## src/rtl/risc_pkg.sv

```systemverilog
// Shared KGP-RISC control encodings: pc_control commands, branch types, sequencer states.
// Latency: none (types and constants only).
// Backpressure: not applicable.
package risc_pkg;

    // pc_control commands understood by program_counter; codes 4..15 are never driven
    localparam logic [3:0] PC_HOLD = 4'd0;
    localparam logic [3:0] PC_INC  = 4'd1;
    localparam logic [3:0] PC_JUMP = 4'd2;
    localparam logic [3:0] PC_JREG = 4'd3;

    localparam int unsigned WAIT_CNT_W = 8;

    typedef enum logic [2:0] {
        BR_NONE = 3'd0,
        BR_B    = 3'd1,
        BR_BR   = 3'd2,
        BR_BZ   = 3'd3,
        BR_BNZ  = 3'd4,
        BR_BCY  = 3'd5,
        BR_BNCY = 3'd6,
        BR_BLTZ = 3'd7
    } br_type_e;

    typedef enum logic [2:0] {
        ST_FETCH   = 3'd0,
        ST_DECODE  = 3'd1,
        ST_EXECUTE = 3'd2,
        ST_UPDATE  = 3'd3,
        ST_HALT    = 3'd4,
        ST_FAULT   = 3'd5
    } seq_state_e;

    typedef struct packed {
        logic zero;
        logic carry;
        logic sign;
    } alu_flags_t;

endpackage

```

## src/rtl/pc_sequencer_if.sv

```systemverilog
// Handshake and command bundle between pc_sequencer and the fetch/decode/ALU/PC blocks.
// Latency: none (wires only).
// Backpressure: imem_req/imem_ack and ex_start/ex_done are the two stall points.
interface pc_sequencer_if;

    logic       imem_req;
    logic       imem_ack;
    logic       ir_load;
    logic       halt_instr;
    logic [2:0] br_type;
    logic       ex_start;
    logic       ex_done;
    logic       flag_zero;
    logic       flag_carry;
    logic       flag_sign;
    logic [3:0] pc_control;
    logic       branch_taken;
    logic       halted;
    logic       fault;

    // Sequencer side
    modport master (
        output imem_req, ir_load, ex_start, pc_control, branch_taken, halted, fault,
        input  imem_ack, halt_instr, br_type, ex_done, flag_zero, flag_carry, flag_sign
    );

    // Memory / decoder / ALU / PC side
    modport slave (
        input  imem_req, ir_load, ex_start, pc_control, branch_taken, halted, fault,
        output imem_ack, halt_instr, br_type, ex_done, flag_zero, flag_carry, flag_sign
    );

endinterface

```

## src/rtl/branch_resolve.sv

```systemverilog
// Maps the latched branch type and ALU flags to the pc_control command issued in UPDATE.
// Latency: combinational.
// Backpressure: none.
module branch_resolve
    import risc_pkg::*;
(
    input  br_type_e   br_type,
    input  alu_flags_t flags,
    output logic [3:0] pc_control
);

    always_comb begin
        pc_control = PC_INC;
        case (br_type)
            BR_NONE: pc_control = PC_INC;
            BR_B:    pc_control = PC_JUMP;
            BR_BR:   pc_control = PC_JREG;
            BR_BZ:   pc_control = flags.zero  ? PC_JUMP : PC_INC;
            BR_BNZ:  pc_control = flags.zero  ? PC_INC  : PC_JUMP;
            BR_BCY:  pc_control = flags.carry ? PC_JUMP : PC_INC;
            BR_BNCY: pc_control = flags.carry ? PC_INC  : PC_JUMP;
            BR_BLTZ: pc_control = flags.sign  ? PC_JUMP : PC_INC;
            default: pc_control = PC_INC;
        endcase
    end

endmodule

```

## src/rtl/pc_sequencer.sv

```systemverilog
// FETCH/DECODE/EXECUTE/UPDATE sequencer driving program_counter; HALT and FAULT are terminal.
// Latency: 4 cycles minimum per instruction; outputs decode from registered state only.
// Backpressure: stalls in FETCH until imem_ack (faults after FETCH_TIMEOUT cycles), in EXECUTE until ex_done.
module pc_sequencer
    import risc_pkg::*;
#(
    parameter int unsigned FETCH_TIMEOUT = 16
) (
    input  logic           clk,
    input  logic           rst,
    pc_sequencer_if.master bus
);

    localparam logic [WAIT_CNT_W-1:0] WAIT_LAST = WAIT_CNT_W'(FETCH_TIMEOUT - 1);
    localparam logic [WAIT_CNT_W-1:0] WAIT_MAX  = '1;

    seq_state_e              state;
    seq_state_e              state_nxt;
    logic                    in_reset;
    logic [WAIT_CNT_W-1:0]   wait_cnt;
    logic                    ex_first;
    br_type_e                br_q;
    alu_flags_t              flags_q;
    logic [3:0]              pc_resolved;

    // in_reset holds outputs at their reset values for the cycle after rst is
    // sampled, so no output ever depends combinationally on rst.
    always_ff @(posedge clk) begin
        if (rst) begin
            state    <= ST_FETCH;
            in_reset <= 1'b1;
            wait_cnt <= '0;
            ex_first <= 1'b0;
            br_q     <= BR_NONE;
            flags_q  <= '0;
        end else begin
            in_reset <= 1'b0;
            state    <= state_nxt;
            ex_first <= (state == ST_DECODE) && (state_nxt == ST_EXECUTE);

            if ((state == ST_FETCH) && !in_reset) begin
                if (wait_cnt != WAIT_MAX) begin
                    wait_cnt <= wait_cnt + 1'b1;
                end
            end else begin
                wait_cnt <= '0;
            end

            if (state == ST_DECODE) begin
                br_q <= br_type_e'(bus.br_type);
            end

            if ((state == ST_EXECUTE) && bus.ex_done) begin
                flags_q <= '{zero: bus.flag_zero, carry: bus.flag_carry, sign: bus.flag_sign};
            end
        end
    end

    always_comb begin
        state_nxt = state;
        case (state)
            ST_FETCH: begin
                // An ack on the timeout cycle still completes the fetch.
                if (!in_reset) begin
                    if (bus.imem_ack) begin
                        state_nxt = ST_DECODE;
                    end else if (wait_cnt == WAIT_LAST) begin
                        state_nxt = ST_FAULT;
                    end
                end
            end
            ST_DECODE:  state_nxt = bus.halt_instr ? ST_HALT : ST_EXECUTE;
            ST_EXECUTE: state_nxt = bus.ex_done ? ST_UPDATE : ST_EXECUTE;
            ST_UPDATE:  state_nxt = ST_FETCH;
            ST_HALT:    state_nxt = ST_HALT;
            ST_FAULT:   state_nxt = ST_FAULT;
            default:    state_nxt = ST_FETCH;
        endcase
    end

    branch_resolve u_branch_resolve (
        .br_type    (br_q),
        .flags      (flags_q),
        .pc_control (pc_resolved)
    );

    assign bus.imem_req     = (state == ST_FETCH) && !in_reset;
    assign bus.ir_load      = (state == ST_DECODE);
    assign bus.ex_start     = (state == ST_EXECUTE) && ex_first;
    assign bus.pc_control   = (state == ST_UPDATE) ? pc_resolved : PC_HOLD;
    assign bus.branch_taken = (state == ST_UPDATE) && (pc_resolved != PC_INC);
    assign bus.halted       = (state == ST_HALT);
    assign bus.fault        = (state == ST_FAULT);

endmodule

```

## src/flat_wrapper.sv

```systemverilog
// flat-port wrapper written by rule: the top's interface ports become plain ports
module pc_sequencer_flat import risc_pkg::*;
#(
    parameter int unsigned FETCH_TIMEOUT = 16
)
  (clk, rst, bus_imem_req, bus_ir_load, bus_ex_start, bus_pc_control, bus_branch_taken, bus_halted, bus_fault, bus_imem_ack, bus_halt_instr, bus_br_type, bus_ex_done, bus_flag_zero, bus_flag_carry, bus_flag_sign);
  pc_sequencer_if bus_i ();
  input  logic clk;
  input  logic rst;
  output wire logic [$bits(bus_i.imem_req)-1:0] bus_imem_req;
  output wire logic [$bits(bus_i.ir_load)-1:0] bus_ir_load;
  output wire logic [$bits(bus_i.ex_start)-1:0] bus_ex_start;
  output wire logic [$bits(bus_i.pc_control)-1:0] bus_pc_control;
  output wire logic [$bits(bus_i.branch_taken)-1:0] bus_branch_taken;
  output wire logic [$bits(bus_i.halted)-1:0] bus_halted;
  output wire logic [$bits(bus_i.fault)-1:0] bus_fault;
  input wire logic [$bits(bus_i.imem_ack)-1:0] bus_imem_ack;
  input wire logic [$bits(bus_i.halt_instr)-1:0] bus_halt_instr;
  input wire logic [$bits(bus_i.br_type)-1:0] bus_br_type;
  input wire logic [$bits(bus_i.ex_done)-1:0] bus_ex_done;
  input wire logic [$bits(bus_i.flag_zero)-1:0] bus_flag_zero;
  input wire logic [$bits(bus_i.flag_carry)-1:0] bus_flag_carry;
  input wire logic [$bits(bus_i.flag_sign)-1:0] bus_flag_sign;
  assign bus_imem_req = bus_i.imem_req;
  assign bus_ir_load = bus_i.ir_load;
  assign bus_ex_start = bus_i.ex_start;
  assign bus_pc_control = bus_i.pc_control;
  assign bus_branch_taken = bus_i.branch_taken;
  assign bus_halted = bus_i.halted;
  assign bus_fault = bus_i.fault;
  assign bus_i.imem_ack = bus_imem_ack;
  assign bus_i.halt_instr = bus_halt_instr;
  assign bus_i.br_type = bus_br_type;
  assign bus_i.ex_done = bus_ex_done;
  assign bus_i.flag_zero = bus_flag_zero;
  assign bus_i.flag_carry = bus_flag_carry;
  assign bus_i.flag_sign = bus_flag_sign;
  pc_sequencer #(.FETCH_TIMEOUT(FETCH_TIMEOUT)) u_core (.clk(clk), .rst(rst), .bus(bus_i));
endmodule
```

## config.mk

```make
export PLATFORM = ihp-sg13g2
export DESIGN_NAME = pc_sequencer_flat
export DESIGN_NICKNAME = d
export VERILOG_FILES = /design/src/rtl/risc_pkg.sv /design/src/rtl/pc_sequencer_if.sv /design/src/rtl/branch_resolve.sv /design/src/rtl/pc_sequencer.sv /design/src/flat_wrapper.sv
export SDC_FILE = /design/constraint.sdc
export NUM_CORES = 1
export LEC_CHECK = 0
export BUFFER_PORTS_ARGS = -buffer_cell sg13g2_buf_2
export CORE_MARGIN = 24
export CORE_UTILIZATION = 30
export DETAILED_ROUTE_END_ITERATION = 8
export PLACE_DENSITY = 0.5
export REMOVE_ABC_BUFFERS = 1
export SLEW_MARGIN = 15
export SYNTH_ARGS = -nofsm -noshare
export SYNTH_HDL_FRONTEND = slang
export SYNTH_SLANG_ARGS = --single-unit
export TNS_END_PERCENT = 50
```

## constraint.sdc

```tcl
create_clock -name clk -period 2.63 [get_ports clk]
set_input_delay 0.6575 -clock clk [delete_from_list [all_inputs] [get_ports clk]]
set_output_delay 0.6575 -clock clk [all_outputs]
set_load 0.03 [all_outputs]
```

* Word level (Yosys, flattened, before mapping)
Cells that the tools add are included.
** Cells by class
- Equal/unequal tests :: 16
- Reductions and logical operators :: 9
- Bitwise gates (word level) :: 1
- Muxes and demuxes :: 14
- $add $sub $neg :: 1
** Operators by type and width (count)
- 4-bit case mux with 8 select lines :: 1
- 3-bit equality test, second input constant :: 6
- 3-bit by 2-bit equality test with 1-bit output, second input constant :: 5
- 3-bit case mux with 5 select lines :: 1
- 3-bit 2-to-1 mux :: 4
- 2-bit 2-to-1 mux :: 5
- 8-bit by 1-bit adder with 8-bit output, second input constant :: 1
- 8-bit by 4-bit equality test with 1-bit output, second input constant :: 1
- 8-bit != test, second input constant :: 1
- 3-bit by 1-bit equality test with 1-bit output, second input constant :: 2
- 3-bit zero test :: 2
- 1-bit logical AND :: 5
- 4-bit 2-to-1 mux :: 1
- 4-bit by 1-bit != test with 1-bit output, second input constant :: 1
- 1-bit 2-to-1 mux :: 2
- 2-bit OR reduction :: 1
- 1-bit zero test :: 1
- 1-bit inverter :: 1
** Word-level totals
- Word-level logic and storage cells :: 49
- Flip-flop bits (word level) :: 19
- Input bits :: 11
- Output and inout bits :: 10

* Longest topological paths before layout
Gate-level depths: netlist of the first run.
- Depth in word-level cells :: 7
- Mapped depth :: 5
- Mapped depth without buffers :: 4

* Hierarchy
From an unflattened synthesis of the first run, not the netlist that was laid out.
** Second synthesis, totals
- Cell total of the unflattened synthesis :: 132
- Area total of the unflattened synthesis :: 1974.1 µm²
** Modules (own cells, without submodules)
- pc_sequencer :: area an instance 1770.9 µm², cells each 109, instances 1
- branch_resolve :: area an instance 203.2 µm², cells each 23, instances 1

* Worst setup path before layout of the first run
OpenSTA, ideal clock, no wires.
- Path type :: register to output
- Start point :: register u_core.br_q[1]
- End point :: output port bus_pc_control[1]
- Stages on the path, launching flop included :: 5
- Setup slack :: 1.043 ns
- Data required time :: 1.972 ns
- Arrival :: 0.929 ns
- Cells stage by stage :: dfrbpq_1 mux2_1 mux4_1 and4_1 buf_1
** On the way
- Cells in the longest elaborated chain, start to end :: 3
- Elaborated cells between the ends (all ways) :: 10
- Those cells by class :: eq/ne (7); mux (2); reduce/logical (1)
** RTL lines
- start, declared :: RTL line pc_sequencer.sv:22 : br_type_e br_q;
- start signal, assigned :: RTL line pc_sequencer.sv:50 : br_q <= br_type_e'(bus.br_type);
- 3-bit equality test, or another cell as far along :: RTL line branch_resolve.sv:14 : case (br_type)
- 4-bit case mux with 8 select lines * :: RTL line branch_resolve.sv:14
- 4-bit 2-to-1 mux * :: RTL line pc_sequencer.sv:90 : assign bus.pc_control = (state == ST_UPDATE) ? pc_resolved : PC_HOLD;
- end, declared :: RTL line flat_wrapper.sv:13 : output wire logic [$bits(bus_i.pc_control)-1:0] bus_pc_control;
Every way passes the cells marked *; elsewhere a longest branch is shown, timed or not. The select of a mux whose other input is x is not followed.

* Worst setup path in the final report of the first run
- Start point :: register u_core.state[1]
- End point :: output port bus_ir_load
** On the way
- Cells in the longest elaborated chain, start to end :: 1
** RTL lines
- start, declared :: RTL line pc_sequencer.sv:17 : seq_state_e state;
- start signal, assigned :: RTL line pc_sequencer.sv:38 : state <= state_nxt;
- 3-bit by 1-bit equality test with 1-bit output :: RTL line pc_sequencer.sv:88 : assign bus.ir_load = (state == ST_DECODE);
- end, declared :: RTL line flat_wrapper.sv:11 : output wire logic [$bits(bus_i.ir_load)-1:0] bus_ir_load;
No other way between the ends.

==> results.txt, run 1 <==
Worst-skew pair later-pin latency: 0.19 ns
Htree depth: 2
Top post-synthesis cells by area: dfrbpq_1 (49%), a21oi_1 (8.2%), nor2_1 (5.0%)
Worst EP arrival: 1.08 ns
Final net count: 170
First-pass GRT wire length: 5.00 mm
Vias: 837
Vias in the first global route: 843
Worst r2r dst: u_core.br_q[0]$_SDFFE_PP0P_
Die Width: 127 um
Slew headroom: 90.9%
Combinational power share: 6.3%
Post-synth top area share: 49.4%
Layout area overhead: 16.6%
Clk sinks: 19
Post-synthesis cell type count: 25
Setup-failing EPs final: 0
Sequential fraction of the synthesis area: 49.4%
Sw Share: 15.7%
Cts hold-fix bufs: 0
Status: complete, no violations
Synth Register Bits: 19
DRC violations left: 0
Num ports: 21
Bufs on Longest Clock Path: 2
Clock share of power: 23.5%
Crit Path Max Fanout: 7
CTS tree: done
Number of detailed-route iterations in the first pass: 4
Final hold slack: 0.290 ns
Hold path depth: 2
Post_cts resized: 0
Hold crit path type: flip-flop to flip-flop
Skew final: 0.00245 ns
DP HPWL: 2.53 mm
Slew @ Worst Pin: 0.227 ns
DR WL/cell: 19.9 um
Diode count: 0
Core region area: 0.00599 mm2
Max-Cap Viols: 0
Initial core utilization: 31.5%
Yosys warns: 1
Total congestion overflow: 0
DRT antenna net count: 0
TAP cells: 0
Crit Path Category: flip-flop to output pin
Hold path endpoint: u_core.wait_cnt[3]$_SDFFE_PP0P_
Setup TNS Final: 0 ns
Top_reg_cell synth: dfrbpq_1
Worst setup SP type: flip-flop
Num rows: 20
TritonCTS Buffers: 5
Pwr Density: 261 mW/mm2
Cell-internal power: 484 uW
Die height: 127 um
Fraction of layout cells with a size suffix above 1: 15.8%
Worst hold path startpoint: u_core.wait_cnt[3]$_SDFFE_PP0P_
Minimum clock period: 1.74 ns
RSZ-0062 raised after global routing: false
DR iter-0 viols: 65
Worst R2R Setup Slack: 1.58 ns
Final Slew Violations: 0
Vias/cell: 5.30
Gr usage total: 2.91%
Post-CTS Setup Bufs: 0
Root Buffer: buf_4
Hold Vio Cnt, Final: 0
Worst VDD drop: 0.700 mV
Crit path capture type: output pin
Mapped Area: 0.00189 mm2
Total Wirelength: 3.14 mm
Synth Area per Inst: 16.0 um2
Largest net degree at the start of global routing: 9
GP Congestion: 0.530
Max-fanout violation count: 0
Reg power frac: 70.2%
F_max: 575 MHz
Fill cells: 413
Reg2reg start: u_core.state[1]$_SDFF_PP0_
Crit path required time: 1.97 ns
Yosys top cell by area: dfrbpq_1
Pleak: 0.238 uW
Clk pin slew, worst setup/hold paths: 0.04 ns
Die Area: 0.0162 mm2
Mapped Cells: 118
Antenna violations before repair: 0
Depth of the worst register-to-register path: 5
# port buffers: 18
Sw Pwr: 90.3 uW
Post-route clock period utilization: 66.1%
[critical path: stages (launching register included)]
cell and delay [ns]:
dfrbpq_1 0.21, buf_1 0.12, nand2b_1 0.21, nor2_1 0.18, buf_2 0.17
[power by group through the flow]
stage | clock network (uW) | logic [uW] | registers, uW
finish | 135 | 36.0 | 403
floorplan | 0 | 21.8 | 407
detailed placement | 0 | 35.8 | 408
global placement | 0 | 35.5 | 408
global route | 154 | 40.4 | 403
CTS | 142 | 36.0 | 403
[layer usage]
metal | GRT usage (%) | vias up | wire length, um
Metal1 | - | 475 | -
Metal4 | 0 | 0 | 5
Metal2 | 6.96 | 360 | 1680
Metal5 | 0 | - | 0
Metal3 | 4.89 | 2 | 1450
[cell usage in the layout, fill, tap and decap left out, types with 3 or more instances in the layout]
| master | count |
|---|---|
| or2_1 | 3 |
| nor3_1 | 8 |
| buf_4 | 5 |
| nand2_1 | 11 |
| a21oi_1 | 17 |
| nand2b_1 | 6 |
| and3_1 | 3 |
| dfrbpq_1 | 19 |
| buf_2 | 18 |
| tiehi | 19 |
| nor2_1 | 13 |
| buf_1 | 4 |
| o21ai_1 | 5 |
| inv_1 | 5 |
| nand3_1 | 4 |
| and2_1 | 5 |
[state kept, by name (all words and copies together) (netlist names)]
name / cells
u_core.wait_cnt: 8
u_core.br_q: 3
u_core.flags_q: 3
u_core.state: 3
u_core.ex_first: 1
u_core.in_reset: 1
[through the flow]
| step | power (uW) | cell area, um2 | utilization (%) | worst slack, ns | instances |
|---|---|---|---|---|---|
| 6_report | 574 | 2200 | 36.7 | 0.891 | 158 |
| 5_1_grt | 598 | 2200 | 36.7 | 0.799 | 158 |
| 4_1_cts | 581 | 2200 | 36.7 | 0.893 | 158 |
| 3_5_place_dp | 444 | 2120 | 35.4 | 1.12 | 152 |
| 3_3_place_gp | 443 | 2120 | 35.4 | 1.15 | 152 |
| 2_1_floorplan | 429 | 1930 | - | 1.15 | 130 |
[how the worst max path moves through the flow]
stage | slack [ns] | start | end | depth (start not counted)
5_1_grt | 0.80 | u_core.state[1]$_SDFF_PP0_ | bus_ir_load | 4
4_1_cts | 0.89 | u_core.state[1]$_SDFF_PP0_ | bus_ir_load | 4
3_5_place_dp | 1.12 | u_core.state[1]$_SDFF_PP0_ | bus_ir_load | 4
2_1_floorplan | 1.15 | u_core.br_q[1]$_SDFFE_PP0P_ | bus_branch_taken | 3
6_report | 0.89 | u_core.state[1]$_SDFF_PP0_ | bus_ir_load | 4
3_3_place_gp | 1.15 | u_core.state[1]$_SDFF_PP0_ | bus_ir_load | 4
[kinds of logic after synthesis]
| kind of cell | synth area share, % |
|---|---|
| flops | 49.4 |
| buf+inv | 6.26 |
| compound gates | 10.6 |
| simple gates | 30.0 |
| other cells | 0.770 |
| mux | 2.98 |
[layout make-up]
class                   count  area [um2]  area share (%)
tie cells                  21         152            6.94
flip-flops and latches     19         931            42.4
clock buffers               5        72.6            3.30
repair buffers             22         192            8.75
multi-input cells          86         822            37.4
inverters                   4        21.8           0.991
clock inverters             1        5.44           0.248
[synthesized netlist by cell type, types with 3 or more instances]
cell type / number
a21oi_1: 17
and2_1: 5
and3_1: 3
buf_1: 5
dfrbpq_1: 19
inv_1: 4
nand2_1: 11
nand2b_1: 6
nand3_1: 4
nor2_1: 13
nor3_1: 8
o21ai_1: 5
or2_1: 3
Power figures use the tool's default switching activity.
==> inputs of run 2 (changes only) <==
--- a/config.mk
+++ b/config.mk
@@ -9,7 +9,7 @@
 export CORE_MARGIN = 24
 export CORE_UTILIZATION = 30
 export DETAILED_ROUTE_END_ITERATION = 8
-export PLACE_DENSITY = 0.5
+export PLACE_DENSITY = 0.52
 export REMOVE_ABC_BUFFERS = 1
 export SLEW_MARGIN = 15
 export SYNTH_ARGS = -nofsm -noshare
==> constraint.sdc (replaced) <==
create_clock -name clk -period 1.5 [get_ports clk]
set_input_delay 0.375 -clock clk [delete_from_list [all_inputs] [get_ports clk]]
set_output_delay 0.375 -clock clk [all_outputs]
set_load 0.03 [all_outputs]
==> results.txt, run 2 (synthesis results as in run 1) <==
Setup-failing EPs final: 0 (unchanged)
Diode count: 0 (unchanged)
Fill cells: 405 (was 413)
TritonCTS Buffers: 5 (unchanged)
Final Slew Violations: 0 (unchanged)
Crit Path Max Fanout: 6 (was 7)
Max incr delay on CP: 0.22 ns (was 0.21 ns)
Hold Vio Cnt, Final: 0 (unchanged)
RSZ-0062 raised after global routing: false (unchanged)
Die Area: 0.0162 mm2 (unchanged)
Cts hold-fix bufs: 0 (unchanged)
Initial core utilization: 31.5% (unchanged)
Worst-skew pair later-pin latency: 0.19 ns (about the same)
Fraction of layout cells with a size suffix above 1: 15.8% (unchanged)
Clk sinks: 19 (unchanged)
Post-route clock period utilization: 94.3%
Hold crit path type: flip-flop to flip-flop (unchanged)
Worst EP arrival: 1.04 ns (was 1.08 ns)
DR iter-0 viols: 75 (was 65)
Minimum clock period: 1.41 ns
Final Cell Area: 0.00220 mm2 (unchanged)
Antenna violations before repair: 0 (unchanged)
Bufs on Longest Clock Path: 2 (unchanged)
Crit Path Category: flip-flop to output pin (unchanged)
Largest net degree at the start of global routing: 9 (unchanged)
Slew headroom: 91.2% (was 90.9%)
Number of detailed-route iterations in the first pass: 4 (unchanged)
DRT antenna net count: 0 (unchanged)
Clk pin slew, worst setup/hold paths: 0.04 ns (about the same)
Htree depth: 2 (unchanged)
Crit path required time: 1.12 ns (was 1.97 ns)
DRC violations left: 0 (unchanged)
Skew final: 0.00273 ns (was 0.00245 ns)
Post_cts resized: 0 (unchanged)
Final net count: 170 (unchanged)
Total congestion overflow: 0 (unchanged)
Crit path capture type: output pin (unchanged)
Num rows: 20 (unchanged)
Dpl cell area: 0.00212 mm2 (unchanged)
Pwr Density: 460 mW/mm2 (was 261 mW/mm2)
GP Congestion: 0.548 (was 0.530)
Total Wirelength: 3.22 mm (was 3.14 mm)
Worst setup SP type: flip-flop (unchanged)
Max-fanout violation count: 0 (unchanged)
DR WL/cell: 20.4 um (was 19.9 um)
Post-CTS Setup Bufs: 0 (unchanged)
Num ports: 21 (unchanged)
Worst VDD drop: 1.51 mV (was 0.700 mV)
TAP cells: 0 (unchanged)
Vias: 860 (was 837)
Vias/cell: 5.44 (was 5.30)
Final core utilization: 36.7% (unchanged)
Core region area: 0.00599 mm2 (unchanged)
CP max-delay cell: dfrbpq_1 (unchanged)
Max reg flops: 8 (unchanged)
First-pass GRT wire length: 5.32 mm (was 5.00 mm)
Layout area overhead: 16.6% (unchanged)
Worst path cell trace: mux2_1 > mux4_1 > and4_1 > buf_2 (was buf_1 > nand2b_1 > nor2_1 > buf_2)
Max-Cap Viols: 0 (unchanged)
DP HPWL: 2.54 mm (was 2.53 mm)
Root Buffer: buf_4 (unchanged)
Commonest cells after routing, fill and taps aside: dfrbpq_1 (19), tiehi (19), buf_2 (18) (unchanged)
F_max: 707 MHz
Pleak: 0.240 uW (was 0.238 uW)
Status: complete, no violations (unchanged)
Vias in the first global route: 921 (was 843)
Gr usage total: 3.03% (was 2.91%)
Die Width: 127 um (unchanged)
Die height: 127 um (unchanged)
Reg with most FFs: u_core.wait_cnt (unchanged)
Slew @ Worst Pin: 0.220 ns (was 0.227 ns)
# port buffers: 18 (unchanged)
Setup TNS Final: 0 ns (unchanged)
CTS tree: done (unchanged)
[run 2: power by group]
part           total (uW)  internal, uW  switching [uW]
Clock                 241           124             117
Combinational        62.2          24.6            37.6
Sequential            707           699            8.62
[run 2: final cells by class]
type	count	area (um2)	share of cell area, %
multi-input combinational	86	822	37.4
inverter	4	21.8	0.991
sequential	19	931	42.4
clock buffer	5	72.6	3.30
tie	21	152	6.94
timing repair buffer	22	192	8.75
clock inverter	1	5.44	0.248
[run 2: through the flow]
stage | setup WS, ns | power [uW] | instances | hold WS [ns]
4_1_cts | 0.0775 | 1020 | 158 | 0.293
5_1_grt | 0.0255 | 1060 | 158 | 0.305
3_3_place_gp | 0.325 | 777 | 152 | 0.283
6_report | 0.0860 | 1010 | 158 | 0.287
2_1_floorplan | 0.300 | 752 | 130 | 0.263
3_5_place_dp | 0.293 | 778 | 152 | 0.282
[run 2: final timing paths]
kind                                   startpoint                         endpoint  slack, ns  cells past startpoint
setup reg to reg       u_core.state[1]$_SDFF_PP0_  u_core.wait_cnt[1]$_SDFFE_PP0P_       0.47                      4
setup / recovery      u_core.br_q[1]$_SDFFE_PP0P_                 bus_branch_taken       0.09                      4
hold / removal    u_core.wait_cnt[3]$_SDFFE_PP0P_  u_core.wait_cnt[3]$_SDFFE_PP0P_       0.29                      2
hold reg to reg   u_core.wait_cnt[3]$_SDFFE_PP0P_  u_core.wait_cnt[3]$_SDFFE_PP0P_       0.29                      2
[run 2: metal layers]
layer / wire length [um] / track usage (%) / vias up
Metal1: - / - / 477
Metal2: 1750 / 7.69 / 374
Metal3: 1440 / 4.75 / 9
Metal4: 36 / 0 / 0
Metal5: 0 / 0 / -
[run 2: worst max-delay path: cells and delay by family (launching register included)]
family / cells / cell delay, ns
buf+inv: 1 / 0.12
flops: 1 / 0.22
mux: 2 / 0.34
simple gates: 1 / 0.17
==> inputs of run 3 (changes only) <==
--- a/config.mk
+++ b/config.mk
@@ -9,10 +9,12 @@
 export CORE_MARGIN = 24
 export CORE_UTILIZATION = 30
 export DETAILED_ROUTE_END_ITERATION = 8
+export GPL_TIMING_DRIVEN = 1
 export PLACE_DENSITY = 0.52
 export REMOVE_ABC_BUFFERS = 1
 export SLEW_MARGIN = 15
 export SYNTH_ARGS = -nofsm -noshare
 export SYNTH_HDL_FRONTEND = slang
+export SYNTH_HIERARCHICAL = 1
 export SYNTH_SLANG_ARGS = --single-unit
 export TNS_END_PERCENT = 50
==> results.txt, run 3 <==
Bufs on Longest Clock Path: 2 (unchanged)
Total Wirelength: 3.59 mm (was 3.22 mm)
Slew headroom: 90.6% (was 91.2%)
Buf/Inv on CP: 2 (was 1)
Pwr Density: 434 mW/mm2 (was 460 mW/mm2)
Num rows: 20 (unchanged)
# port buffers: 18 (unchanged)
Setup TNS Final: 0 ns (unchanged)
DRC violations left: 0 (unchanged)
Synth cell count leaders: dfrbpq_1 (19), a21oi_1 (16), nand2_1 (12), nor2_1 (12), nand2b_1 (11) (was dfrbpq_1 (19), a21oi_1 (17), nor2_1 (13))
GP Congestion: 0.518 (was 0.548)
Final hold slack: 0.287 ns (about the same)
Synth Area per Inst: 15.0 um2 (was 16.0 um2)
Vias/cell: 5.28 (was 5.44)
Post-layout total power: 1020 uW (was 1010 uW)
RSZ-0062 raised after global routing: true (was false)
DP HPWL: 2.85 mm (was 2.54 mm)
Worst path cell trace: nand2b_1 > nand2_1 > nand2_1 > o21ai_1 > inv_1 > nor4_2 > nor2b_1 > buf_2 (was mux2_1 > mux4_1 > and4_1 > buf_2)
Crit path capture type: output pin (unchanged)
Fraction of layout cells with a size suffix above 1: 20.7% (was 15.8%)
DR iter-0 viols: 112 (was 75)
Final Slew Violations: 0 (unchanged)
Post-route clock period utilization: 95.2% (was 94.3%)
Most common cell on crit path: nand2_1
Reg with most FFs: u_core/wait_cnt (was u_core.wait_cnt)
Htree depth: 2 (unchanged)
Routing usage on Metal4: 0% (unchanged)
Gr usage total: 3.20% (was 3.03%)
Top_reg_cell synth: dfrbpq_1 (unchanged)
Combinational power share: 7.2% (was 6.2%)
Slew @ Worst Pin: 0.235 ns (was 0.220 ns)
Max incr delay on CP: 0.22 ns (about the same)
Worst-skew pair later-pin latency: 0.19 ns (about the same)
Crit Path Category: flip-flop to output pin (unchanged)
Die Area: 0.0167 mm2 (was 0.0162 mm2)
Clk pin slew, worst setup/hold paths: 0.04 ns (about the same)
Vias in the first global route: 952 (was 921)
GR Util Metal2: 7.90% (was 7.69%)
Most frequent cell after synthesis: dfrbpq_1 (unchanged)
Post-synth top area share: 47.2% (was 49.4%)
Core region area: 0.00613 mm2 (was 0.00599 mm2)
CTS tree: done (unchanged)
Antenna violations before repair: 0 (unchanged)
Vias: 919 (was 860)
DR WL/cell: 20.6 um (was 20.4 um)
Worst setup SP type: flip-flop (unchanged)
Crit Path Max Fanout: 6 (unchanged)
TritonCTS Buffers: 5 (unchanged)
Yosys top cell by area: dfrbpq_1 (unchanged)
Synth Register Bits: 19 (unchanged)
Total congestion overflow: 0 (unchanged)
DRT antenna net count: 0 (unchanged)
Sw Pwr: 163 uW (about the same)
Mapped Cells: 132 (was 118)
Diode count: 0 (unchanged)
Final net count: 186 (was 170)
Hold crit path type: flip-flop to flip-flop (unchanged)
Mapped Area: 0.00197 mm2 (was 0.00189 mm2)
Leading cell type in the layout, fill and taps excluded: tiehi
Number of detailed-route iterations in the first pass: 3 (was 4)
CP delay by family, top: simple AND/OR/NAND/NOR gates (was multiplexers)
Status: complete, no violations (unchanged)
CP max-delay cell: dfrbpq_2 (was dfrbpq_1)
F_max: 701 MHz (was 707 MHz)
Max-Cap Viols: 0 (unchanged)
Skew final: 0.00270 ns (was 0.00273 ns)
Clock share of power: 23.1% (was 23.9%)
Cell-internal power: 855 uW (was 848 uW)
Sw Share: 16.0% (was 16.1%)
GRT Max-Usage Layer: Metal2 (unchanged)
Crit path required time: 1.12 ns (about the same)
Initial core utilization: 32.2% (was 31.5%)
Setup-failing EPs final: 0 (unchanged)
Worst VDD drop: 5.97 mV (was 1.51 mV)
Layout area overhead: 19.0% (was 16.6%)
First-pass GRT wire length: 5.69 mm (was 5.32 mm)
Clk sinks: 19 (unchanged)
Commonest cells after routing, fill and taps aside: tiehi (19), buf_2 (18), a21oi_1 (15) (was dfrbpq_1 (19), tiehi (19), buf_2 (18))
Max reg flops: 8 (unchanged)
Die height: 129 um (was 127 um)
Largest net degree at the start of global routing: 9 (unchanged)
TAP cells: 0 (unchanged)
Yosys warns: 5 (was 1)
Num ports: 21 (unchanged)
Metal3 Usage GRT: 5.21% (was 4.75%)
Reg power frac: 69.7% (was 70.0%)
Minimum clock period: 1.43 ns (was 1.41 ns)
Die Width: 129 um (was 127 um)
Final core utilization: 38.3% (was 36.7%)
Pleak: 0.239 uW (was 0.240 uW)
Worst EP arrival: 1.05 ns (was 1.04 ns)
Max-fanout violation count: 0 (unchanged)
Post-synthesis cell type count: 27 (was 25)
Top post-synthesis cells by area: dfrbpq_1 (47%), a21oi_1 (7.4%), nand2b_1 (5.1%) (was dfrbpq_1 (49%), a21oi_1 (8.2%), nor2_1 (5.0%))
Sequential fraction of the synthesis area: 47.2% (was 49.4%)
Hold Vio Cnt, Final: 0 (unchanged)
Root Buffer: buf_4 (unchanged)
[run 3: repair_timing]
item,CTS,global route
gates cloned,0,0
setup endpoints to repair,1,2
resized for setup,2,7
pin swaps,0,2
setup buffers,0,1
hold buffers,0,0
[run 3: final cells by class]
type	count	area (um2)
fill	418	3780
timing repair buffer	23	200
clock inverter	1	5.44
inverter	8	43.5
sequential	19	940
tie	21	152
clock buffer	5	72.6
multi-input combinational	97	936
[run 3: worst paths after layout]
path | slack [ns] | cells past startpoint | end | start
max reg2reg | 0.45 | 5 | u_core/wait_cnt[1]$_SDFFE_PP0P_ | u_core/wait_cnt[0]$_SDFFE_PP0P_
min reg2reg | 0.29 | 2 | u_core/wait_cnt[3]$_SDFFE_PP0P_ | u_core/wait_cnt[3]$_SDFFE_PP0P_
max | 0.07 | 8 | bus_branch_taken | u_core/br_q[1]$_SDFFE_PP0P_
min | 0.29 | 2 | u_core/wait_cnt[3]$_SDFFE_PP0P_ | u_core/wait_cnt[3]$_SDFFE_PP0P_
[run 3: power by group through the flow]
stage,Combinational [uW],Clock [uW],Sequential [uW]
3_3_place_gp,68.9,0,716
4_1_cts,70.9,248,709
3_5_place_dp,70.6,0,716
2_1_floorplan,44.2,0,715
6_report,73.0,236,710
5_1_grt,82.8,272,710
[run 3: per-stage QoR]
step / setup WS, ns / std cells / area, um2
after global placement: 0.272 / 167 / 2230
after detailed placement: 0.205 / 167 / 2230
after global routing: -0.0385 / 174 / 2350
after CTS: 0.0160 / 173 / 2310
final: 0.0726 / 174 / 2350
after floorplan: 0.294 / 145 / 2030
[run 3: worst register-to-register path, stage by stage, from the launching register on]
cell      delay, ns
dfrbpq_1       0.20
and4_1         0.19
buf_1          0.15
and4_2         0.24
nor2b_1        0.05
nor3_1         0.09
[run 3: cells by family after synthesis]
family	Yosys count	share of synthesized area, %
AND/OR/NAND/NOR	74	34.4
AO/OA/AOI/OAI	23	11.6
flip-flops	19	47.2
other	2	0.735
buffers and inverters	14	6.16
[run 3: metal layers]
layer / up-vias / routed length (um)
Metal5: - / 0
Metal4: 0 / 29
Metal3: 6 / 1650
Metal2: 392 / 1910
Metal1: 521 / -
